==> src/rtl/watch_display_scanner.sv <==
// watch_display_scanner: scans four 7-segment digits from a per-frame snapshot
// of the clock (HH:MM) or stopwatch (MM:SS). The display blinks while the alarm sounds.
// Ports: clk, rst (async active-low); the clock BCD digits; alarm_sound; sw_sel;
//   sw_min_in/sw_sec_in (binary); seg_out {g..a}; dp_out; an_out (one-hot, bit0 = right);
//   frame_done (1-cycle pulse at the end of each frame).
// Option: LEADING_ZERO_BLANK_EN blanks the segments of a zero in the leftmost digit.
module watch_display_scanner #(
  parameter int SCAN_DIV       = 1000,
  parameter int BLANK_CYC      = 4,
  parameter int BLINK_FRAMES   = 64,
  parameter int SEG_ACTIVE_LOW = 0
) (
  input  logic       clk,
  input  logic       rst,
  input  logic [1:0] tens_hours_in,
  input  logic [3:0] units_hours_in,
  input  logic [2:0] tens_minutes_in,
  input  logic [3:0] units_minutes_in,
  input  logic       alarm_sound,
  input  logic       sw_sel,
  input  logic [5:0] sw_min_in,
  input  logic [5:0] sw_sec_in,
  output logic [6:0] seg_out,
  output logic       dp_out,
  output logic [3:0] an_out,
  output logic       frame_done
);

  localparam int CW = $clog2(SCAN_DIV);
  localparam int BW = $clog2(BLINK_FRAMES);
  localparam logic [CW-1:0] CNT_MAX = CW'(SCAN_DIV - 1);
  localparam logic [CW-1:0] BLANK_N = CW'(BLANK_CYC);
  localparam logic [BW-1:0] BLK_MAX = BW'(BLINK_FRAMES - 1);
  localparam logic [BW-1:0] BLK_HALF = BW'(BLINK_FRAMES / 2);
  localparam logic INV = (SEG_ACTIVE_LOW != 0);

  logic [CW-1:0] cnt_q, cnt_d;
  logic [1:0]    idx_q, idx_d;
  logic [BW-1:0] blink_q, blink_d;

  logic [1:0] sh_th_q;
  logic [3:0] sh_uh_q;
  logic [2:0] sh_tm_q;
  logic [3:0] sh_um_q;
  logic       sh_al_q;
  logic       sh_sel_q;
  logic [5:0] sh_min_q;
  logic [5:0] sh_sec_q;

  logic [6:0] seg_q, seg_d;
  logic       dp_q, dp_d;
  logic [3:0] an_q, an_d;

  logic       frame_end;
  logic [3:0] dig_v;
  logic       dig_bad;
  logic [5:0] fld;
  logic       an_en;

  function automatic logic [6:0] seg7(input logic [3:0] v);
    logic [6:0] s;
    s = 7'h00;
    case (v)
      4'd0: s = 7'h3F;
      4'd1: s = 7'h06;
      4'd2: s = 7'h5B;
      4'd3: s = 7'h4F;
      4'd4: s = 7'h66;
      4'd5: s = 7'h6D;
      4'd6: s = 7'h7D;
      4'd7: s = 7'h07;
      4'd8: s = 7'h7F;
      4'd9: s = 7'h6F;
      default: s = 7'h00;
    endcase
    return s;
  endfunction

  always_comb begin
    frame_end = (cnt_q == CNT_MAX) && (idx_q == 2'd3);
    cnt_d = cnt_q + CW'(1);
    idx_d = idx_q;
    if (cnt_q == CNT_MAX) begin
      cnt_d = '0;
      idx_d = idx_q + 2'd1;
    end
    blink_d = blink_q;
    if (frame_end) begin
      blink_d = (blink_q == BLK_MAX) ? '0 : blink_q + BW'(1);
    end
  end

  // Digit selection from the shadow copy.
  always_comb begin
    dig_v = '0;
    dig_bad = 1'b0;
    fld = '0;
    if (!sh_sel_q) begin
      unique case (idx_q)
        2'd0: dig_v = sh_um_q;
        2'd1: dig_v = {1'b0, sh_tm_q};
        2'd2: dig_v = sh_uh_q;
        default: dig_v = {2'b00, sh_th_q};
      endcase
    end else begin
      fld = idx_q[1] ? sh_min_q : sh_sec_q;
      dig_bad = (fld > 6'd59);
      dig_v = idx_q[0] ? 4'(fld / 6'd10) : 4'(fld % 6'd10);
    end
  end

  always_comb begin
    seg_d = dig_bad ? 7'h40 : seg7(dig_v);
`ifdef LEADING_ZERO_BLANK_EN
    if (idx_q == 2'd3 && !dig_bad && dig_v == 4'd0) begin
      seg_d = 7'h00;
    end
`endif
    // Anti-ghost gap at slot start; alarm blink dims the second half period.
    an_en = (cnt_q >= BLANK_N) && !(sh_al_q && (blink_q >= BLK_HALF));
    an_d = an_en ? (4'b0001 << idx_q) : 4'b0000;
    dp_d = an_en && (idx_q == 2'd2);
  end

  always_ff @(posedge clk or negedge rst) begin
    if (!rst) begin
      cnt_q <= '0;
      idx_q <= '0;
      blink_q <= '0;
      sh_th_q <= '0;
      sh_uh_q <= '0;
      sh_tm_q <= '0;
      sh_um_q <= '0;
      sh_al_q <= 1'b0;
      sh_sel_q <= 1'b0;
      sh_min_q <= '0;
      sh_sec_q <= '0;
      seg_q <= '0;
      dp_q <= 1'b0;
      an_q <= '0;
    end else begin
      cnt_q <= cnt_d;
      idx_q <= idx_d;
      blink_q <= blink_d;
      seg_q <= seg_d;
      dp_q <= dp_d;
      an_q <= an_d;
      if (frame_end) begin
        sh_th_q <= tens_hours_in;
        sh_uh_q <= units_hours_in;
        sh_tm_q <= tens_minutes_in;
        sh_um_q <= units_minutes_in;
        sh_al_q <= alarm_sound;
        sh_sel_q <= sw_sel;
        sh_min_q <= sw_min_in;
        sh_sec_q <= sw_sec_in;
      end
    end
  end

  assign seg_out = seg_q ^ {7{INV}};
  assign dp_out = dp_q ^ INV;
  assign an_out = an_q ^ {4{INV}};
  assign frame_done = frame_end;

endmodule

==> config.mk <==
export PLATFORM = ihp-sg13g2
export DESIGN_NAME = watch_display_scanner
export DESIGN_NICKNAME = d
export VERILOG_FILES = /design/src/rtl/watch_display_scanner.sv
export SDC_FILE = /design/constraint.sdc
export NUM_CORES = 1
export LEC_CHECK = 0
export BUFFER_PORTS_ARGS = -buffer_cell sg13g2_buf_2
export CAP_MARGIN = 10
export CORE_MARGIN = 25
export CORE_UTILIZATION = 29
export CTS_BUF_LIST = sg13g2_buf_8
export DETAILED_ROUTE_END_ITERATION = 8
export GPL_TIMING_DRIVEN = 0
export PLACE_DENSITY = 0.43
export SLEW_MARGIN = 30
export SYNTH_ARGS = -nofsm -noshare
export SYNTH_HDL_FRONTEND = slang
export SYNTH_SLANG_ARGS = --single-unit
==> constraint.sdc <==
create_clock -name clk -period 2 [get_ports clk]
set_input_delay 0 -clock clk [delete_from_list [all_inputs] [get_ports clk]]
set_output_delay 0 -clock clk [all_outputs]
set_load 0.02 [all_outputs]
==> results by group, run 1 <==
Status
  • Status: finished clean

Power and ir drop
  • Seq pwr share: 65.7%
  • Total internal power: 1.97 mW
  • Worst VDD drop: 0.00219 V
  • Power share of the combinational group: 8.5%
  • Switching share of power: 16.7%
  • Power density normalized to cell area: 389 mW/mm²
  • Fraction of power consumed by the clock network: 25.8%
  • Switching power total: 394 µW
  • Leakage: 713 nW

Clock tree
  • Clock net sink count: 56
  • Clk root buf: buf_8
  • CTS tree: built
  • Insertion delay of the later-clocked pin in the worst-skew pair: 0.18 ns
  • Max Buffers Root-to-Sink: 2
  • Deepest level of the CTS H-tree: 3
  • Clock buffer count from CTS: 9
  • Post-CTS clock slew at the launch and capture registers of the worst setup and hold paths: 0.03 ns

Timing
  • Slack of the critical path: 0.152 ns
  • Final critical-path share of the clock period: 92.4%
  • Relative slew slack: 89.3%
  • Total count of max-transition violations in the final report: 0
  • Transition time at the pin with the least slew margin: 0.269 ns
  • Clock Skew: 0.00375 ns
  • Min Tclk post-route: 1.85 ns
  • RSZ-0062 raised after global routing: no
  • Final Setup Violations: 0
  • Number of max-fanout violations in the final report: 0
  • Total count of hold-check failures in the final report: 0
  • Max Clk Rate: 0.541 GHz

Floorplan
  • DIE AREA: 0.0334 mm²
  • Number of well-tap cells placed: 0
  • Initial Util: 30.2%
  • Area of the core region: 0.0170 mm²
  • Placement row count: 34
  • Die H: 183 µm
  • Width of the die: 183 µm
  • Number of primary I/O pins: 42

Hold path
  • Critical hold path startpoint: sw_min_in[4]
  • Path category of the worst min-delay check: in2reg

Cells and area
  • Area added between synthesis and finish: 18.6%
  • Post-Layout Inst Area: 0.00607 mm²
  • Final #Nets: 376
  • Fraction of final layout cells sized beyond drive strength 1: 22.3%
  • Number of antenna cells inserted: 0
  • Area used by multi-input combinational logic: 0.00218 mm²
  • Count of filler cells inserted in the layout: 1,091
  • Register cell area after layout: 0.00274 mm²

Drt
  • Uppermost signal routing layer after detailed routing: Metal4
  • Count of antenna-violating nets left after detailed routing: 0
  • DRC violations left: 0
  • DRT Wirelength: 10.3 mm
  • Total via count after detailed routing: 2,104
  • TritonRoute pass-1 iters: 5
  • 1st-iter DRT viols: 59
  • Post-route Metal2 wirelength: 6.12 mm
  • Length of routed Metal4 wiring: 81 µm
  • Via count normalized by instance count: 6.10
  • Drt wl/cell: 29.7 µm
  • Length of routed Metal3 wiring: 4.06 mm

Critical path
  • Slowest stage cell on the critical path: dfrbpq_1
  • Type of element launching the critical path: register
  • Worst Path Class, Setup: reg2reg
  • Worst EP required: 2.04 ns
  • Buffering stage count on the worst path with inverters included: 5
  • Crit Path Max Fanout: 8
  • Arrival time reported for the critical path endpoint: 1.88 ns
  • FF-to-FF Start: idx_q[1]
  • Origin of the worst setup path: idx_q[1]
  • Gate family responsible for the most delay along the worst path: buffers and inverters
  • CP peak stage delay: 0.19 ns
  • Cell repeated most along the worst path: a221oi_1
  • Worst path cell trace: buf_8, mux2_1, buf_4, buf_2, or2_1, nor3_1, a221oi_1, a221oi_1, buf_1, buf_2, or2_2, o21ai_1, a221oi_1
  • Sort of element at the end of the critical path: register

Global route
  • Overall routing resource usage: 4.26%
  • Via count of the first global-routing pass: 2,271
  • Initial antenna violation count: 0
  • Global-route wire length before repair: 15.8 mm
  • Largest net degree at the start of global routing: 9
  • Residual overflow from global routing: 0

Place
  • Worst slack, placed: -0.176 ns
  • Instance area after placement: 0.00567 mm²
  • Global placement routability congestion: 0.476
  • Port Buffer Count: 41
  • HPWL Detailed: 7.84 mm

Synthesis
  • Sequential fraction of the synthesis area: 53.6%
  • Count of warnings emitted by yosys: 1
  • Netlist cell types: 31
  • Most frequently used flop master after synthesis: dfrbpq_1
  • Leading cell types by total area after synthesis: dfrbpq_1 54%, mux2_1 12%, xnor2_1 3.1%
  • Mapped Avg Cell Area: 19.7 µm²
  • Cell types with the highest counts after synthesis: 56 x dfrbpq_1, 33 x mux2_1, 19 x nand2_1
  • Number of synthesized register bits: 56
  • Synth Cell Area: 0.00512 mm²
  • Cell accounting for the most synthesized area: dfrbpq_1
  • Synthesized net count: 289
  • Synth Instances: 260
  • Yosys top cell area share: 53.6%
  • Cell with the most instances after synthesis: dfrbpq_1

Flow run
  • Number of max-cap violations: 0
-- layout make-up --
class	instances	area share (%)
Buffer	19	3.05
Inverter	5	0.538
Multi-Input combinational cell	180	35.9
Sequential cell	56	45.2
Timing Repair Buffer	76	11.9
Clock buffer	9	3.50
-- through the flow --
| stage | power [mW] | setup TNS, ns | hold WS [ns] | instances | util (%) |
|---|---|---|---|---|---|
| 6_report | 2.36 | 0 | 0.0135 | 345 | 35.8 |
| 5_1_grt | 2.44 | 0 | 0.000961 | 345 | 35.8 |
| 4_1_cts | 2.37 | 0 | 0.000614 | 335 | 34.8 |
| 3_5_place_dp | 1.75 | -1.56 | 0.195 | 326 | 33.4 |
| 3_3_place_gp | 1.74 | 0 | 0.194 | 301 | 32.4 |
| 2_1_floorplan | 1.66 | 0 | 0.0970 | 260 | - |
-- layout by cell type, fill, tap and decap left out --
cell type      synthesis  layout
buf_1                 10      27
xnor2_1               11      11
nor4_1                 4       4
nand2b_1               7       7
mux2_1                33      33
and2_1                10      10
or3_1                  1       1
mux4_1                 2       2
nor2b_1                5       4
dfrbpq_1              56      56
a21oi_2                0       2
and4_1                 4       4
nor2_1                18      18
dlygate4sd3_1          0       7
a22oi_1                3       3
a221oi_1               9       9
buf_4                  3       5
nand2_1               19      19
and3_1                 1       1
a21oi_1                9       7
inv_4                  0       1
nor3_1                 5       5
nor2b_2                0       1
xor2_1                 9       9
nand3_1                7       7
a21o_1                 2       2
inv_1                  5       4
mux2_2                 1       1
or2_2                  1       1
buf_8                  1      10
o21ai_1               13      13
or2_1                  1       1
buf_2                  5      55
nor4_2                 1       1
nand4_1                4       4
-- sequential cells by signal, summed over array words and instances (netlist names), 2 cells and up --
| register | cells |
|---|---|
| sh_sec_q | 6 |
| sh_um_q | 4 |
| sh_uh_q | 4 |
| blink_q | 6 |
| sh_tm_q | 3 |
| cnt_q | 10 |
| an_out | 4 |
| sh_min_q | 6 |
| idx_q | 2 |
| sh_th_q | 2 |
| seg_out | 7 |
-- cells by family (layout without fill, tap and decap cells) --
family | after synthesis | after routing | synth area share, %
DFF | 56 | 56 | 53.6
AOI/OAI and AO/OA | 36 | 36 | 7.58
buffers and inverters | 24 | 109 | 4.15
muxes | 36 | 36 | 13.6
xor gates and xnor gates | 20 | 20 | 5.67
and+or+nand+nor | 88 | 88 | 15.4
-- metal layers --
metal   GRT usage, %  up-vias
Metal5             0        -
Metal4             0        0
Metal3          6.22       20
Metal2          11.4      950
Metal1             -     1134
-- worst register-to-register path, stage delays in order, from the launching register on --
cell and delay (ns):
dfrbpq_1 0.19, buf_8 0.09, mux2_1 0.17, buf_4 0.09, buf_2 0.10, or2_1 0.13
nor3_1 0.09, a221oi_1 0.11, a221oi_1 0.19, buf_1 0.12, buf_2 0.13, or2_2 0.13
o21ai_1 0.07, a221oi_1 0.12
-- final timing paths --
check / to / slack [ns] / cells past startpoint
setup / recovery: seg_out[3] / 0.15 / 13
min in group asynchronous: sh_um_q[2] / 0.17 / 2
setup reg to reg: seg_out[3] / 0.15 / 13
hold reg to reg: cnt_q[1] / 0.28 / 1
max in group asynchronous: sh_sec_q[4] / 1.44 / 3
hold / removal: sh_min_q[4] / 0.01 / 2
-- power by group through the flow --
stage          logic [mW]  clock network [mW]  registers (mW)
5_1_grt             0.223               0.669            1.55
3_5_place_dp        0.189                   0            1.56
4_1_cts             0.189               0.628            1.55
2_1_floorplan      0.0895                   0            1.57
6_report            0.201               0.609            1.55
3_3_place_gp        0.178                   0            1.56
-- what timing repair did --
action | CTS | global route
setup endpoints to repair | 23 | 23
setup buffers | 0 | 3
gates cloned | 0 | 0
hold buffers | 0 | 7
gates resized for setup | 6 | 12
hold endpoints to repair | 0 | 7
(Power assumes the default switching activity.)
==> run 2, diff against run 1 <==
--- a/config.mk
+++ b/config.mk
@@ -12,7 +12,7 @@
 export CTS_BUF_LIST = sg13g2_buf_8
 export DETAILED_ROUTE_END_ITERATION = 8
 export GPL_TIMING_DRIVEN = 0
-export PLACE_DENSITY = 0.43
+export PLACE_DENSITY = 0.45
 export SLEW_MARGIN = 30
 export SYNTH_ARGS = -nofsm -noshare
 export SYNTH_HDL_FRONTEND = slang
==> run 2 against run 1 <==
  * Clock-buffer cell count unchanged
  * First-iteration DRC count increased by 31%
  * Register-to-register slack got worse by 0.02 ns
  * Hold slack improved by 0.0023 ns
  * Sequential power about the same
  * Die area unchanged
  * Clock skew increased by 0.00088 ns
  * Largest cell class unchanged
==> results by group, run 2 (synthesis gave the netlist of run 1 again) <==
Hold path
  • Path category of the worst min-delay check: in2reg

Drt
  • Via count normalized by instance count: 6.05
  • Drt wl/cell: 29.2 µm
  • DRC violations left: 0
  • 1st-iter DRT viols: 77
  • TritonRoute pass-1 iters: 4
  • Total via count after detailed routing: 2,063
  • Count of antenna-violating nets left after detailed routing: 0
  • DRT Wirelength: 9.94 mm

Critical path
  • Worst EP required: 2.03 ns
  • Arrival time reported for the critical path endpoint: 1.90 ns
  • Worst Path Class, Setup: reg2reg
  • Type of element launching the critical path: register
  • Crit Path Max Fanout: 8
  • Sort of element at the end of the critical path: register
  • Register-to-register setup slack: 0.13 ns

Floorplan
  • DIE AREA: 0.0334 mm²
  • Initial Util: 30.2%
  • Width of the die: 183 µm
  • Number of well-tap cells placed: 0
  • Die H: 183 µm
  • Placement row count: 34
  • Area of the core region: 0.0170 mm²
  • Number of primary I/O pins: 42

Cells and area
  • Post-Layout Inst Area: 0.00603 mm²
  • Area added between synthesis and finish: 17.9%
  • Fraction of final layout cells sized beyond drive strength 1: 23.5%
  • Register name with the most flops: cnt_q
  • Final non-filler cell total: 341
  • Number of antenna cells inserted: 0
  • Core occupancy in the finished layout: 35.6%
  • Most common cell after layout, fill and taps aside: buf_2
  • Flip-flop count of the largest register, all copies and words added: 10
  • Top library cells by usage in the layout, fill and taps aside: 59 x buf_2, 56 x dfrbpq_1, 33 x mux2_1
  • Final #Nets: 372

Clock tree
  • Clock buffer count from CTS: 9
  • Max Buffers Root-to-Sink: 2
  • Clock net sink count: 56
  • Clk root buf: buf_8
  • Deepest level of the CTS H-tree: 3
  • Number of buffers inserted by post-CTS setup repair: 0
  • CTS tree: built
  • Insertion delay of the later-clocked pin in the worst-skew pair: 0.18 ns
  • Post-CTS clock slew at the launch and capture registers of the worst setup and hold paths: 0.03 ns

Place
  • HPWL Detailed: 7.76 mm
  • Port Buffer Count: 41
  • Cell count after placement: 326
  • Instance area after placement: 0.00567 mm²
  • Global placement routability congestion: 0.478
  • Worst slack, placed: -0.126 ns

Timing
  • Number of max-fanout violations in the final report: 0
  • Total count of max-transition violations in the final report: 0
  • Max Clk Rate: 0.535 GHz
  • Clock Skew: 0.00463 ns
  • Transition time at the pin with the least slew margin: 0.232 ns
  • Relative slew slack: 90.8%
  • Total count of hold-check failures in the final report: 0
  • Setup Total Neg Slack: 0 ns
  • Slack of the critical path: 0.131 ns
  • Final critical-path share of the clock period: 93.5%
  • Final Setup Violations: 0
  • Min Tclk post-route: 1.87 ns
  • RSZ-0062 raised after global routing: no

Power and ir drop
  • Power density normalized to cell area: 387 mW/mm²
  • Leakage: 714 nW
  • Worst VDD drop: 0.00249 V

Status
  • Status: finished clean

Global route
  • Overall routing resource usage: 4.15%
  • Initial antenna violation count: 0
  • Largest net degree at the start of global routing: 9
  • Residual overflow from global routing: 0
  • Via count of the first global-routing pass: 2,236
  • Global-route wire length before repair: 15.4 mm

Flow run
  • Number of max-cap violations: 0
[run 2: critical path: stages, from the launching register on]
cell and delay [ns]:
dfrbpq_1 0.19, buf_8 0.09, mux2_2 0.21, nor2b_1 0.09, buf_4 0.08, buf_1 0.13, o21ai_1 0.12, a221oi_1 0.11
nor4_2 0.22, buf_2 0.17, or2_2 0.13, o21ai_1 0.07, a221oi_1 0.12
[run 2: path summary, 6_finish.rpt]
check                                         start          to  cells past startpoint
worst min register to register             cnt_q[1]    cnt_q[1]                      1
max in group asynchronous                       rst    cnt_q[8]                      4
worst min-delay path            units_minutes_in[1]  sh_um_q[1]                      2
worst max register to register             idx_q[1]  seg_out[3]                     12
min in group asynchronous                       rst  sh_uh_q[0]                      2
worst max-delay path                       idx_q[1]  seg_out[3]                     12
[run 2: cell type report]
cell class,instances,area (µm²)
flip-flops and latches,56,2740
repair buffers,72,673
fillers,1102,10900
inverters,5,29.0
plain buffers,19,187
clock buffers,9,212
multi-input cells,180,2190
[run 2: what timing repair did]
| action | in CTS | in global routing |
|---|---|---|
| gates resized for setup | 4 | 14 |
| setup endpoints to repair | 22 | 22 |
| hold endpoints to repair | 2 | 4 |
| hold buffers | 2 | 4 |
[run 2: stage by stage]
step | power [mW] | hold slack (ns)
2_1_floorplan | 1.66 | 0.0970
3_3_place_gp | 1.74 | 0.193
3_5_place_dp | 1.75 | 0.194
4_1_cts | 2.35 | 0.0000311
5_1_grt | 2.41 | 0.000618
6_report | 2.34 | 0.0157
[run 2: power breakdown]
group | internal (mW) | total, mW | switching (mW)
Combinational | 0.0938 | 0.195 | 0.102
Sequential | 1.54 | 1.55 | 0.0128
Clock | 0.331 | 0.589 | 0.257
Total | 1.96 | 2.34 | 0.372
[run 2: per-layer routing]
| layer | wire, µm | share of wire (%) | up-vias | GRT usage (%) |
|---|---|---|---|---|
| Metal5 | 0 | 0 | - | 0 |
| Metal4 | 154 | 1.5 | 0 | 0 |
| Metal3 | 3820 | 38 | 22 | 5.79 |
| Metal2 | 5970 | 60 | 919 | 11.5 |
| Metal1 | - | - | 1122 | - |
